$ cat src/rtl/pblaze_irq_pkg.sv
// Shared types and port map for the PicoBlaze interrupt scheduler.
// Used by the scheduler top and any firmware-facing glue.
package pblaze_irq_pkg;

    typedef enum logic [1:0] {
        IDLE,
        FIRE,
        WAIT_ACK,
        GAP
    } state_t;

    localparam logic [7:0] IRQ_DATA_PORT = 8'h00;
    localparam logic [7:0] IRQ_ACK_PORT  = 8'h20;

endpackage

$ cat src/rtl/rr_arbiter.sv
// Combinational round-robin pick: first set bit at or after rr_ptr.
// Wraps modulo NUM_REQ; reusable for any shared PicoBlaze port.
module rr_arbiter #(
    parameter int NUM_REQ = 4
) (
    input  logic [NUM_REQ-1:0]         pending,
    input  logic [$clog2(NUM_REQ)-1:0] rr_ptr,
    output logic [$clog2(NUM_REQ)-1:0] winner,
    output logic                       any_valid
);

    localparam int IDX_W = $clog2(NUM_REQ);

    // Scan offsets from farthest to nearest so the nearest pending index wins.
    always_comb begin
        int idx;
        idx       = 0;
        winner    = '0;
        any_valid = 1'b0;
        for (int k = NUM_REQ - 1; k >= 0; k--) begin
            idx = int'(rr_ptr) + k;
            if (idx >= NUM_REQ) begin
                idx = idx - NUM_REQ;
            end
            if (pending[idx]) begin
                winner    = IDX_W'(idx);
                any_valid = 1'b1;
            end
        end
    end

endmodule

$ cat src/rtl/pblaze_irq_scheduler.sv
// Shares the PicoBlaze interrupt line and input port 0x00 among event sources.
// Captures event bytes, grants round-robin, holds the winner until acknowledged.
module pblaze_irq_scheduler
    import pblaze_irq_pkg::*;
#(
    parameter int NUM_REQ        = 4,
    parameter int DATA_W         = 8,
    parameter int TIMEOUT_CYCLES = 1000000,
    parameter int HOLDOFF_CYCLES = 16
) (
    input  logic                        clk,
    input  logic                        reset_n,
    input  logic [NUM_REQ-1:0]          req,
    input  logic [NUM_REQ*DATA_W-1:0]   req_data,
    input  logic                        irq_ack,
    input  logic                        flag_clr,
    output logic                        interr_sig,
    output logic [DATA_W-1:0]           input_data,
    output logic [2:0]                  src_id,
    output logic                        busy,
    output logic [NUM_REQ-1:0]          overrun,
    output logic                        timeout_flag
);

    localparam int IDX_W     = $clog2(NUM_REQ);
    localparam int CNT_MAX   = (TIMEOUT_CYCLES > HOLDOFF_CYCLES) ?
                               TIMEOUT_CYCLES : HOLDOFF_CYCLES;
    localparam int CNT_W     = $clog2(CNT_MAX + 1);
    localparam int TMO_LAST  = (TIMEOUT_CYCLES > 0) ? TIMEOUT_CYCLES - 1 : 0;
    localparam int HOLD_LAST = (HOLDOFF_CYCLES > 0) ? HOLDOFF_CYCLES - 1 : 0;

    state_t               state_q, state_d;
    logic [NUM_REQ-1:0]   pending_q, pending_d;
    logic [DATA_W-1:0]    hold_q [NUM_REQ];
    logic [DATA_W-1:0]    hold_d [NUM_REQ];
    logic [IDX_W-1:0]     rr_q, rr_d;
    logic [IDX_W-1:0]     gnt_q, gnt_d;
    logic [CNT_W-1:0]     cnt_q, cnt_d;
    logic                 irq_q, irq_d;
    logic [DATA_W-1:0]    data_q, data_d;
    logic [2:0]           src_q, src_d;
    logic [NUM_REQ-1:0]   ovr_q, ovr_d;
    logic                 tmo_q, tmo_d;

    logic [IDX_W-1:0]     arb_win;
    logic                 arb_any;
    logic [IDX_W-1:0]     gnt_next;
    logic                 ack_clr;
    logic                 tmo_set;

    rr_arbiter #(
        .NUM_REQ   (NUM_REQ)
    ) u_arb (
        .pending   (pending_q),
        .rr_ptr    (rr_q),
        .winner    (arb_win),
        .any_valid (arb_any)
    );

    // Pointer to the source after the current grant, wrapping at NUM_REQ.
    always_comb begin
        gnt_next = gnt_q + 1'b1;
        if (int'(gnt_q) == NUM_REQ - 1) begin
            gnt_next = '0;
        end
    end

    // Grant FSM: next state, grant latch, counter and interrupt pulse.
    always_comb begin
        state_d = state_q;
        cnt_d   = cnt_q;
        irq_d   = 1'b0;
        data_d  = data_q;
        src_d   = src_q;
        gnt_d   = gnt_q;
        rr_d    = rr_q;
        ack_clr = 1'b0;
        tmo_set = 1'b0;
        unique case (state_q)
            IDLE: begin
                if (arb_any) begin
                    data_d  = hold_q[arb_win];
                    src_d   = 3'(arb_win);
                    gnt_d   = arb_win;
                    irq_d   = 1'b1;
                    state_d = FIRE;
                end
            end
            FIRE: begin
                cnt_d   = '0;
                state_d = WAIT_ACK;
            end
            WAIT_ACK: begin
                if (irq_ack) begin
                    ack_clr = 1'b1;
                    rr_d    = gnt_next;
                    cnt_d   = '0;
                    state_d = (HOLDOFF_CYCLES == 0) ? IDLE : GAP;
                end else if (cnt_q == CNT_W'(TMO_LAST)) begin
                    tmo_set = 1'b1;
                    rr_d    = gnt_next;
                    cnt_d   = '0;
                    state_d = (HOLDOFF_CYCLES == 0) ? IDLE : GAP;
                end else begin
                    cnt_d = cnt_q + 1'b1;
                end
            end
            GAP: begin
                if (cnt_q == CNT_W'(HOLD_LAST)) begin
                    cnt_d   = '0;
                    state_d = IDLE;
                end else begin
                    cnt_d = cnt_q + 1'b1;
                end
            end
            default: begin
                state_d = IDLE;
            end
        endcase
    end

    // Event capture and sticky flags; a new strobe beats a same-cycle clear.
    always_comb begin
        pending_d = pending_q;
        if (ack_clr) begin
            pending_d[gnt_q] = 1'b0;
        end
        pending_d = pending_d | req;
        for (int i = 0; i < NUM_REQ; i++) begin
            hold_d[i] = req[i] ? req_data[i*DATA_W +: DATA_W] : hold_q[i];
        end
        ovr_d = (flag_clr ? '0 : ovr_q) | (req & pending_q);
        tmo_d = (flag_clr ? 1'b0 : tmo_q) | tmo_set;
    end

    // State and datapath registers.
    always_ff @(posedge clk or negedge reset_n) begin
        if (!reset_n) begin
            state_q   <= IDLE;
            pending_q <= '0;
            for (int i = 0; i < NUM_REQ; i++) begin
                hold_q[i] <= '0;
            end
            rr_q      <= '0;
            gnt_q     <= '0;
            cnt_q     <= '0;
            irq_q     <= 1'b0;
            data_q    <= '0;
            src_q     <= '0;
            ovr_q     <= '0;
            tmo_q     <= 1'b0;
        end else begin
            state_q   <= state_d;
            pending_q <= pending_d;
            for (int i = 0; i < NUM_REQ; i++) begin
                hold_q[i] <= hold_d[i];
            end
            rr_q      <= rr_d;
            gnt_q     <= gnt_d;
            cnt_q     <= cnt_d;
            irq_q     <= irq_d;
            data_q    <= data_d;
            src_q     <= src_d;
            ovr_q     <= ovr_d;
            tmo_q     <= tmo_d;
        end
    end

    assign interr_sig   = irq_q;
    assign input_data   = data_q;
    assign src_id       = src_q;
    assign busy         = (state_q != IDLE);
    assign overrun      = ovr_q;
    assign timeout_flag = tmo_q;

endmodule

$ cat config.mk
export PLATFORM = ihp-sg13g2
export DESIGN_NAME = pblaze_irq_scheduler
export DESIGN_NICKNAME = d
export VERILOG_FILES = /design/src/rtl/pblaze_irq_pkg.sv /design/src/rtl/rr_arbiter.sv /design/src/rtl/pblaze_irq_scheduler.sv
export SDC_FILE = /design/constraint.sdc
export NUM_CORES = 1
export LEC_CHECK = 0
export BUFFER_PORTS_ARGS = -buffer_cell sg13g2_buf_2
export CORE_ASPECT_RATIO = 0.6
export CORE_MARGIN = 24
export CORE_UTILIZATION = 35
export DETAILED_ROUTE_END_ITERATION = 8
export PLACE_DENSITY = 0.61
export SLEW_MARGIN = 10
export SYNTH_ARGS = -nofsm -noshare
export SYNTH_HDL_FRONTEND = slang
export SYNTH_HIERARCHICAL = 1
export SYNTH_SLANG_ARGS = --single-unit
export TNS_END_PERCENT = 30
$ cat constraint.sdc
create_clock -name clk -period 4 [get_ports clk]
set_input_delay 0.6 -clock clk [delete_from_list [all_inputs] [get_ports clk]]
set_output_delay 0.6 -clock clk [all_outputs]
set_load 0.02 [all_outputs]
Yosys cells after proc, flatten, opt, wreduce, memory -nomap -nowiden

Index checks and enable logic that the tools add are counted.

Muxes and demuxes: 51
Equal/unequal tests: 9
$lt $le $gt $ge: 11
$add $sub $neg: 9
Bitwise gates (word level): 7
Reduce and logical (&&, ||, !) cells: 8

Operators with widths:

| kind                                                                | count |
|---|---|
| < comparator 32 x 4 -> 1 bit (second input constant)                | 4 |
| two-way mux 32 bit                                                  | 4 |
| greater-or-equal comparator 32 x 4 -> 1 bit (second input constant) | 3 |
| subtractor 32 x 4 -> 32 bit (second input constant)                 | 3 |
| two-way mux 20 bit                                                  | 3 |
| one-hot mux 20 bit (3 select lines)                                 | 1 |
| two-way mux 2 bit                                                   | 11 |
| two-way mux 1 bit                                                   | 21 |
| adder 20 x 1 -> 20 bit (second input constant)                      | 1 |
| equality test 20 bit (second input constant)                        | 1 |
| equality test 20 x 4 -> 1 bit (second input constant)               | 1 |
| binary-select mux 8 bit (select 2 bit)                              | 1 |
| two-way mux 8 bit                                                   | 2 |
| AND 4 bit                                                           | 2 |
| binary-select mux 1 bit (select 2 bit)                              | 4 |
| two-way mux 4 bit                                                   | 2 |
| bitwise OR 4 bit                                                    | 2 |
| one-hot mux 2 bit (4 select lines)                                  | 1 |
| adder 2 x 2 -> 3 bit (second input constant)                        | 2 |
| equality test 2 x 1 -> 1 bit (second input constant)                | 2 |
| equality test 2 bit (second input constant)                         | 2 |
| inequality test 2 bit (second input constant)                       | 2 |
| NOT 4 bit                                                           | 1 |
| AND reduction 2 bit                                                 | 2 |
| 16 further kinds                                                    | 17 |

Input port bits: 40
Register bits: 76
Output and inout bits: 18

Logic depth before layout (Yosys ltp)

Gate-level depths: netlist of the first run.

Depth in word-level cells: 14
Mapped depth: 7
Gate-level depth less buffers: 5

Cells and area by module

Netlist of the first run, hierarchy kept.

Modules (own cells, without submodules):

| module               | cells each | area each (sq um) | sequential area each (sq um) | times used |
|---|---|---|---|---|
| pblaze_irq_scheduler | 281        | 6,284.9           | 3,723.1                      | 1 |
| rr_arbiter           | 13         | 134.3             | 0.0                          | 1 |

Worst setup path after synthesis of the first run

No wires, ideal clock.

Path kind: reg-to-reg
Start: register pending_q[3]
End: register data_q[0], in the netlist input_data[0]
Cell stages (with the launch flop): 7
Slack: 2,689 ps
Data arrival time: 1,189 ps
Data required time: 3,878 ps
Buffers on the path: 1
Cell sequence: dfrbpq_1 -> nand2b_1 -> o21ai_1 -> a221oi_1 -> buf_1 -> mux4_1 -> mux2_1

Cells in the longest elaborated chain, start to end: 11

RTL lines:

| element                                                  | RTL line                    | RTL |
|---|---|---|
| from (decl)                                              | pblaze_irq_scheduler.sv:33  | `logic [NUM_REQ-1:0] pending_q, pending_d;` |
| from (signal assigned)                                   | pblaze_irq_scheduler.sv:154 | `pending_q <= pending_d;` |
| binary-select mux 1 bit (select 2 bit)                   | rr_arbiter.sv:25            | `if (pending[idx]) begin` |
| two-way mux 1 bit (implied by the code) (2 in a row)     | rr_arbiter.sv:25            |  |
| two-way mux 2 bit (3 in a row)                           | rr_arbiter.sv:25            |  |
| two-way mux 2 bit (*)                                    | rr_arbiter.sv:25            |  |
| named net arb_win[0]                                     | pblaze_irq_scheduler.sv:45  | `logic [IDX_W-1:0] arb_win;` |
| NOT 2 -> 3 bit (implied by the code) (*)                 | pblaze_irq_scheduler.sv:82  | `data_d = hold_q[arb_win];` |
| binary-select mux 8 bit (select 2 bit) (*)               | pblaze_irq_scheduler.sv:82  |  |
| two-way mux 8 bit (implied by the code) (*) (2 in a row) | pblaze_irq_scheduler.sv:82  |  |
| to (signal assigned)                                     | pblaze_irq_scheduler.sv:162 | `data_q <= data_d;` |
| to (decl)                                                | pblaze_irq_scheduler.sv:40  | `logic [DATA_W-1:0] data_q, data_d;` |

Mark *: on every way through the listed nets, which the timed path passes. The rest lies on a longest branch. The select of a mux whose other input is x is not followed.
A chain may end at the register's enable or synchronous reset.

Worst setup path in the final report of the first run

Start: register pending_q[3]
End: register data_q[6], in the netlist input_data[6]

Same word-level chain as after synthesis.

==> impl_metrics.toml, run 1 <==
[min_path]
hp-start = "input_data[4]"
hold_class = "flop to flop"

[timing]
fin_crit_ns = 2.071
tightest_slew_ns = 1.063
tns_ns = 0
hold_viol = 0
finalCritPeriodShare_pct = 51.78
setup_viol = 0
max-slew-margin-rel_pct = 57.61
max_freq_ghz = 0.4828
finClkSkew_ns = 0.002828
drv_fanout = 1
rsz0062_at_grt = "false"
slew_viol_final = 0

[grt]
antenna_found_initial = 0
grt_start_max_net_pins = 17
overflow = 0
grt_pass1_vias = 2700
grt_pass1_wl_um = 18940
track_usage_pct = 4.972

[setup_path]
path_class = "flop to flop"
worstPathRequired_ns = 4.17
cp_max_fo = 8
rrSetupSlack_ns = 1.93
worstSetupStartpointType = "flop"
worstReg2RegStart = "pending_q[3]"
worst_path_max_delay_cell = "a221oi_1"
critPathArrivalTime_ns = 2.24
slowest_delay_ns = 0.83
crit_path_end_kind = "flop"
critPathLaunch = "pending_q[3]"
path_cells = "nand2b_1, o21ai_1, a221oi_1, buf_1, mux4_1, mux2_1"

[yosys]
yosys_warnings = 4
synthDistinctLibCells = 32
syn-num-nets = 334
ys.flop_type = "dfrbpq_1"
yosys.area.top_type_share_pct = 58.00
yosysSeqAreaShare_pct = 58.00
ys_seq_elements = 76
synth_area_leaders = "dfrbpq_1 (58%), mux2_1 (12%), mux4_1 (4.7%), o21ai_1 (3.5%), xor2_1 (2.3%)"
syn_avg_cell_area_sq_um = 21.83
syn_inst = 294
yosysTopAreaCell = "dfrbpq_1"
netlist_area_sq_mm = 0.006419

[placement]
port_buffers = 56
dp_hpwl_um = 9444
dp.cells = 360
gp_congestion = 0.4949

[run]
maxCapViolCount = 0

[clocking]
ctsHoldBuffers = 0
clk-insertion-delay-late_ns = 0.29
clk_pin_slew_ns = 0.03
cts_resized = 0
cts_tree = "built"
htree_levels = 4
numClockSinks = 76
clockBufferDepth = 2
cts_buffers = 17
clock-root-buffer = "buf_8"
post-cts-setup-buffers = 0

[drt]
routedWlPerCell_um = 31.66
drt_iter0_markers = 126
num_vias = 2468
wirelength_um = 12060
via_per_inst = 6.478
postRouteAntennaNets = 0
firstDrtPassIters = 4
drc = 0

[power]
irDropWorstVdd_mv = 4.100
leakagePower_nw = 682.5
power.switching_w = 0.0005822
clockPowerShare_pct = 31.9
swShare_pct = 21.84
seq_power_share_pct = 47.3
combPwrFrac_pct = 20.8
p_int_w = 0.002082
power_density_mw_per_mm2 = 343.7

[floorplanning]
fp.dieH_um = 152.9
ios = 58
initial_core_util_pct = 36.00
rows = 27
die_width_um = 222.8
taps = 0
core_sq_mm = 0.01783
dieArea_sq_mm = 0.03407

[cells_and_area]
num_antenna_cells = 0
drive_above_1_share_pct = 20.73
synthToLayoutAreaGrowth_pct = 20.80
final_common_cell = "dfrbpq_1"
nets = 419
fin_cells = 381
layout_common_cells = "dfrbpq_1 (76), buf_2 (56), mux2_1 (44), o21ai_1 (25), buf_1 (23)"

[run_status]
violations = "fanout limit"
status = "finished with violations"
==> synthesized netlist by cell type, types with 3 or more instances <==
library cell	count
nand2_1	19
nor4_1	4
nand4_1	10
xor2_1	10
nor2_1	14
buf_1	12
o21ai_1	25
and2_1	3
a21oi_1	8
mux2_1	44
nand2b_1	4
a21o_1	5
inv_1	14
a22oi_1	5
mux4_1	8
nand3_1	10
dfrbpq_1	76
==> registers in the layout, indices dropped and copies added (netlist names) <==
| signal | flops |
|---|---|
| overrun | 4 |
| interr_sig | 1 |
| pending_q | 4 |
| state_q | 2 |
| timeout_flag | 1 |
| gnt_q | 2 |
| input_data | 8 |
| hold_q | 32 |
| rr_q | 2 |
| cnt_q | 20 |
==> power groups by stage <==
stage               Combinational [W]  Sequential, W  Clock, W
finish                       0.000553        0.00126  0.000851
CTS                          0.000564        0.00126  0.000859
detailed placement           0.000560        0.00127         0
floorplan                    0.000377        0.00128         0
global route                 0.000607        0.00128  0.000886
global placement             0.000553        0.00127         0
==> routing by layer <==
metal | vias up | wire [um] | track usage (%)
Metal3 | 14 | 6119 | 9.001
Metal1 | 1302 | - | -
Metal5 | - | 0 | 0
Metal2 | 1152 | 5894 | 11.05
Metal4 | 0 | 48 | 0
==> through the flow <==
step / total power, W / hold WS [ns] / area, sq um / utilization, % / setup WS (ns)
finish: 0.002665 / 0.3139 / 7755 / 43.49 / 1.929
global route: 0.002769 / 0.3260 / 7755 / 43.49 / 1.788
CTS: 0.002685 / 0.3177 / 7755 / 43.49 / 1.899
detailed placement: 0.001829 / 0.3056 / 6984 / 39.16 / 1.918
global placement: 0.001820 / 0.3051 / 6984 / 39.16 / 1.973
floorplan: 0.001653 / 0.2848 / 6419 / - / 2.689
==> cells by family after synthesis <==
logic type	share of synthesized area [%]
and+or+nand+nor	11.67
DFF	58.00
muxes	17.19
AOI/OAI and AO/OA	7.403
buffers and inverters	2.911
xor gates and xnor gates	2.713
other	0.1131
==> critical path, delay by kind of cell, from the launching register on <==
family | cells | cell delay, ns
simple gates | 1 | 0.11
mux | 2 | 0.39
flops | 1 | 0.25
buf+inv | 1 | 0.32
compound gates | 2 | 0.89
==> final cells by class <==
class / instances / area (sq um)
fillers: 1051 / 10080
flip-flops and latches: 76 / 3723
multi-input cells: 190 / 2502
clock buffers: 17 / 749.3
repair buffers: 79 / 675.0
inverters: 14 / 76.20
clock inverters: 4 / 21.77
tie cells: 1 / 7.258
==> final timing paths <==
path	to	depth (start not counted)
min reg2reg	input_data[4]	1
max reg2reg	input_data[6]	6
max	input_data[6]	6
max in group asynchronous	hold_q[9]	5
min	input_data[4]	1
min in group asynchronous	hold_q[20]	1
(Power assumes the default switching activity.)
==> run 2, diff against run 1 <==
ABC_AREA = 1   (was default)
PLACE_DENSITY = 0.63   (was 0.61)
clock period = 1.8 ns   (was 4 ns; I/O delays follow)
==> run 2 against run 1 <==
- the flow finishes with violations (fanout limit, setup timing)
- die area up 4.9%
- synthesized area up 6.8%
- register-to-register slack worse by 2.0 ns
- synthesized cell count rose by 47%
- setup slack worse by 2.0 ns
- sequential share of layout area fell by 3.2 points
- utilization about the same
- flip-flop and latch count unchanged
- clock skew up 0.0014 ns
- highest routed layer unchanged
==> impl_metrics.toml, run 2 <==
[run_status]
status = "finished with violations"
violations = "fanout limit, setup timing"

[timing]
max-slew-margin-rel_pct = 88.60
hold_viol = 0
finalCritPeriodShare_pct = 101.3
hold-worst-slack_ns = 0.1455
drv_fanout = 1
fin_ws_ns = -0.02407
max_freq_ghz = 0.5482
tns_ns = -0.02407
tightest_slew_ns = 0.2860
finClkSkew_ns = 0.004207
fin_crit_ns = 1.824
slew_viol_final = 0
setup_viol = 1
rsz0062_at_grt = "true"

[cells_and_area]
synthToLayoutAreaGrowth_pct = 21.31
layout_common_cells = "dfrbpq_1 (74), inv_1 (67), o21ai_1 (57), buf_2 (57), nand2_1 (50)"
num_antenna_cells = 0
largest_register = "hold_q"
fin_area_sq_mm = 0.008314
n_fill_cell = 1187
seqCellArea_sq_mm = 0.003727
multi_input_area_sq_mm = 0.002604
fin_cells = 536
drive_above_1_share_pct = 19.40
final_common_cell = "dfrbpq_1"
nets = 574
largest_reg_flops = 32

[yosys]
yosysSeqAreaShare_pct = 54.33
syn_avg_cell_area_sq_um = 15.90
synth_area_leaders = "dfrbpq_1 (54%), o21ai_1 (7.5%), nand2_1 (5.3%), inv_1 (5.0%), a21oi_1 (4.6%)"
ys_seq_elements = 76
yosysTopAreaCell = "dfrbpq_1"
netlist_area_sq_mm = 0.006853
yosys.area.top_type_share_pct = 54.33
yosys_warnings = 4
synthDistinctLibCells = 26
syn-num-nets = 471
ys.flop_type = "dfrbpq_1"
syn_inst = 431
synth.most_common_cell = "dfrbpq_1"
synthTopCellsByCount = "dfrbpq_1 (76), inv_1 (63), o21ai_1 (57), nand2_1 (50), nor2_1 (38)"

[power]
power.switching_w = 0.0006718
power_density_mw_per_mm2 = 527.4
irDropWorstVdd_mv = 8.760
seq_power_share_pct = 53.1
p_int_w = 0.003712
power.total_w = 0.004384
swShare_pct = 15.32
combPwrFrac_pct = 3.5
clockPowerShare_pct = 43.3
leakagePower_nw = 719.1

[setup_path]
crit_path_end_kind = "flop"
worstReg2RegStart = "cnt_q[0]"
worstPathRequired_ns = 1.97
worstSetupStartpointType = "flop"
critPathArrivalTime_ns = 2.00
path_class = "flop to flop"
critPathLaunch = "cnt_q[0]"
cp_max_fo = 4

[floorplanning]
dieArea_sq_mm = 0.03576
ios = 58
core_sq_mm = 0.01910
initial_core_util_pct = 35.88
fp.dieH_um = 156.4
die_width_um = 228.6
rows = 28
taps = 0

[grt]
overflow = 0
track_usage_pct = 5.423
antenna_found_initial = 0
grt_pass1_vias = 3264
grt_pass1_wl_um = 21920
grt_start_max_net_pins = 17

[drt]
num_vias = 3185
via_per_inst = 5.942
postRouteAntennaNets = 0
wirelength_um = 14270
firstDrtPassIters = 4
routedWlPerCell_um = 26.62
drt_iter0_markers = 218
drc = 0

[clocking]
cts_buffers = 17
clk_pin_slew_ns = 0.03
numClockSinks = 76
clk-insertion-delay-late_ns = 0.29
ctsHoldBuffers = 0
clock-root-buffer = "buf_8"
clockBufferDepth = 2
htree_levels = 4
cts_tree = "built"

[run]
maxCapViolCount = 0

[placement]
dpl_cell_area_sq_mm = 0.007441
gp_congestion = 0.4752
dp_hpwl_um = 11420
dp.cells = 503
port_buffers = 56

[min_path]
hp-start = "req_data[17]"
hold_class = "input pin to flop"
-- run 2: what timing repair did --
| item | 4_1_cts | 5_1_grt |
|---|---|---|
| endpoints found under the setup margin | 0 | 4 |
| setup buffers | 0 | 12 |
| endpoints found under the hold margin | 0 | 0 |
| resized for setup | 0 | 3 |
-- run 2: path summary, 6_finish.rpt --
path / to / slack [ns] / cells past startpoint
max: cnt_q[19] / -0.02 / 12
min: hold_q[9] / 0.15 / 3
max reg2reg: cnt_q[19] / -0.02 / 12
min reg2reg: overrun[1] / 0.29 / 2
max in group asynchronous: input_data[0] / 1.09 / 3
min in group asynchronous: hold_q[26] / 0.18 / 1
-- run 2: final cells by class --
type / instances / share of cell area (%)
multi-input cells: 272 / 31.32
repair buffers: 101 / 10.15
tie cells: 1 / 0.08730
clock buffers: 17 / 9.014
clock inverters: 4 / 0.2619
inverters: 65 / 4.343
flip-flops and latches: 76 / 44.83
-- run 2: per-layer routing --
| layer | wire, um | global-route usage (%) |
|---|---|---|
| Metal2 | 7340 | 12.76 |
| Metal3 | 6695 | 9.294 |
| Metal4 | 232 | 0.01249 |
| Metal5 | 0 | 0 |
-- run 2: stage by stage --
| stage | util [%] | setup WS, ns |
|---|---|---|
| after global placement | 38.95 | 0.1551 |
| after CTS | 42.99 | 0.008702 |
| after global routing | 43.52 | -0.09307 |
| final | 43.52 | -0.02407 |
| after floorplan | - | 0.3076 |
| after detailed placement | 38.95 | 0.02363 |
-- run 2: cell families (layout without fill, tap and decap cells) --
| kind of cell | after synthesis | after routing | share of synthesized area, % |
|---|---|---|---|
| DFF | 76 | 76 | 54.33 |
| xor gates and xnor gates | 4 | 4 | 0.8473 |
| buffers and inverters | 82 | 187 | 7.625 |
| other | 1 | 1 | 0.1059 |
| muxes | 15 | 15 | 3.971 |
| and+or+nand+nor | 150 | 150 | 19.01 |
| AOI/OAI and AO/OA | 103 | 103 | 14.11 |
-- run 2: power by group through the flow --
stage	Combinational [W]	Sequential (W)	Clock, W
2_1_floorplan	0.0000696	0.00234	0
5_1_grt	0.000174	0.00233	0.00199
3_3_place_gp	0.000153	0.00234	0
4_1_cts	0.000157	0.00233	0.00192
3_5_place_dp	0.000157	0.00235	0
6_report	0.000155	0.00233	0.00190
-- run 2: critical path: stages, from the launching register on --
cell	delay, ns
dfrbpq_2	0.19
nand2_2	0.08
nor3_2	0.12
nand4_1	0.20
nor3_2	0.15
nand3_1	0.13
buf_4	0.11
nor3_2	0.12
nand3_1	0.17
nor3_2	0.21
nand2_2	0.10
nand2_2	0.04
nor2b_2	0.09
==> run 3, diff against run 2 <==
PLACE_DENSITY = default   (was 0.63)
PLACE_DENSITY_LB_ADDON = 0.25   (was default)
==> run 3 against run 2 <==
- the flow finishes with violations (fanout limit)
- total power fell by 0.43%
- global-route usage barely moved
- sequential power barely moved
- clock power barely moved
- utilization fell by 0.34 points
- non-clock buffer count fell by 8
- flip-flop and latch count did not move
- setup slack improved by 0.19 ns
- critical path type unchanged
- largest cell class unchanged
==> impl_metrics.toml, run 3 (synthesized netlist as in run 2, its figures left out) <==
[setup_path]
path_class = "flop to flop"
worstReg2RegStart = "cnt_q[1]"
cp_max_fo = 4
slowest_delay_ns = 0.19
critPathLaunch = "cnt_q[1]"
crit_path_end_kind = "flop"
worst_path_max_delay_cell = "dfrbpq_1"
crit_family = "simple AND/OR/NAND/NOR gates"
path_cells = "nand2_2, nor3_2, nand4_1, nor3_2, nand3_1, buf_4, nor2_1, nand2_1, nor2_2, nand4_1, nor2_1, nor2_1, nor2_1"
cp_common_cell = "nor2_1"
path_buf_inv = 1
critPathArrivalTime_ns = 1.81
worstPathRequired_ns = 1.97
rr_worst_depth = 13
worstSetupStartpointType = "flop"
crit_cells = 13

[min_path]
hold_class = "input pin to flop"
min_delay_path_depth = 3
hp-start = "req_data[12]"

[timing]
max-slew-margin-rel_pct = 89.36
fin_crit_ns = 1.636
max_freq_ghz = 0.6113
setup_viol = 0
drv_fanout = 1
rsz0062_at_grt = "false"
tns_ns = 0
hold-worst-slack_ns = 0.1411
fin_ws_ns = 0.1643
slew_viol_final = 0
finClkSkew_ns = 0.005214
hold_viol = 0
finalCritPeriodShare_pct = 90.87
tightest_slew_ns = 0.2668

[power]
power_density_mw_per_mm2 = 529.2
swShare_pct = 14.94
clockPowerShare_pct = 43.1
seq_power_share_pct = 53.4
combPwrFrac_pct = 3.6
irDropWorstVdd_mv = 8.189
leakagePower_nw = 735.0
p_int_w = 0.003712
power.switching_w = 0.0006523

[placement]
dp_hpwl_um = 11250
gp_congestion = 0.4779
port_buffers = 56
dp_slack_ns = 0.01746

[cells_and_area]
largest_reg_flops = 32
num_antenna_cells = 0
final_common_cell = "dfrbpq_1"
layout_common_cells = "dfrbpq_1 (76), inv_1 (67), o21ai_1 (57), buf_2 (57), nand2_1 (50)"
largest_register = "hold_q"
drive_above_1_share_pct = 19.13
synthToLayoutAreaGrowth_pct = 20.36
nets = 566
postLayoutCoreUtil_pct = 43.18

[clocking]
numClockSinks = 76
post-cts-setup-buffers = 0
cts_resized = 0
clk_pin_slew_ns = 0.03
htree_levels = 4
ctsHoldBuffers = 0
clk-insertion-delay-late_ns = 0.29
clock-root-buffer = "buf_8"
cts_tree = "built"
clockBufferDepth = 2
cts_buffers = 17

[grt]
grt_pass1_vias = 3445
grt_pass1_wl_um = 21750
antenna_found_initial = 0
track_usage_pct = 5.396
overflow = 0
grt_start_max_net_pins = 17

[floorplanning]
taps = 0
die_width_um = 228.6
rows = 28
core_sq_mm = 0.01910
fp.dieH_um = 156.4
dieArea_sq_mm = 0.03576
ios = 58
initial_core_util_pct = 35.88

[run_status]
status = "finished with violations"
violations = "fanout limit"

[drt]
via_per_inst = 5.928
postRouteAntennaNets = 0
drc = 0
routedWlPerCell_um = 26.33
firstDrtPassIters = 4
wirelength_um = 13900
drt_iter0_markers = 132
num_vias = 3130

[run]
maxCapViolCount = 0
-- run 3: cell types whose count changed in the layout (fill, tap and decap cells not counted), sizes merged --
cell,previous run,this run
buf,118,110
-- run 3: power by group through the flow --
stage               sequential (W)  clock [W]  combinational, W
floorplan                  0.00234          0         0.0000696
CTS                        0.00233    0.00190          0.000158
finish                     0.00233    0.00188          0.000155
global placement           0.00235          0          0.000155
detailed placement         0.00235          0          0.000157
global route               0.00233    0.00197          0.000175
-- run 3: per-layer routing --
layer | wire [um] | track usage [%]
Metal5 | 0 | 0
Metal3 | 7204 | 10.29
Metal4 | 180 | 0
Metal2 | 6515 | 11.36
-- run 3: worst paths after layout --
check,endpoint,slack [ns]
setup / recovery,cnt_q[18],0.16
hold / removal,hold_q[20],0.14
setup reg to reg,cnt_q[18],0.16
hold reg to reg,overrun[1],0.29
max in group asynchronous,state_q[1],1.02
min in group asynchronous,hold_q[19],0.21
-- run 3: cell type report --
cell class	count	area (sq um)
fillers	1134	10850
clock inverters	4	21.77
tie cells	1	7.258
inverters	65	361.1
multi-input cells	272	2600
flip-flops and latches	76	3723
clock buffers	17	749.3
repair buffers	93	785.6
-- run 3: stage by stage --
| stage | power, W | cells | instance area (sq um) |
|---|---|---|---|
| after floorplan | 0.002413 | 431 | 6853 |
| after global placement | 0.002501 | 504 | 7448 |
| after detailed placement | 0.002504 | 504 | 7448 |
| after CTS | 0.004392 | 525 | 8219 |
| after global routing | 0.004483 | 528 | 8248 |
| final | 0.004365 | 528 | 8248 |
-- run 3: tightest hold or removal path, cell delays in order --
cell and delay, ns:
buf_2 0.06, nand2_1 0.04, o21ai_1 0.04
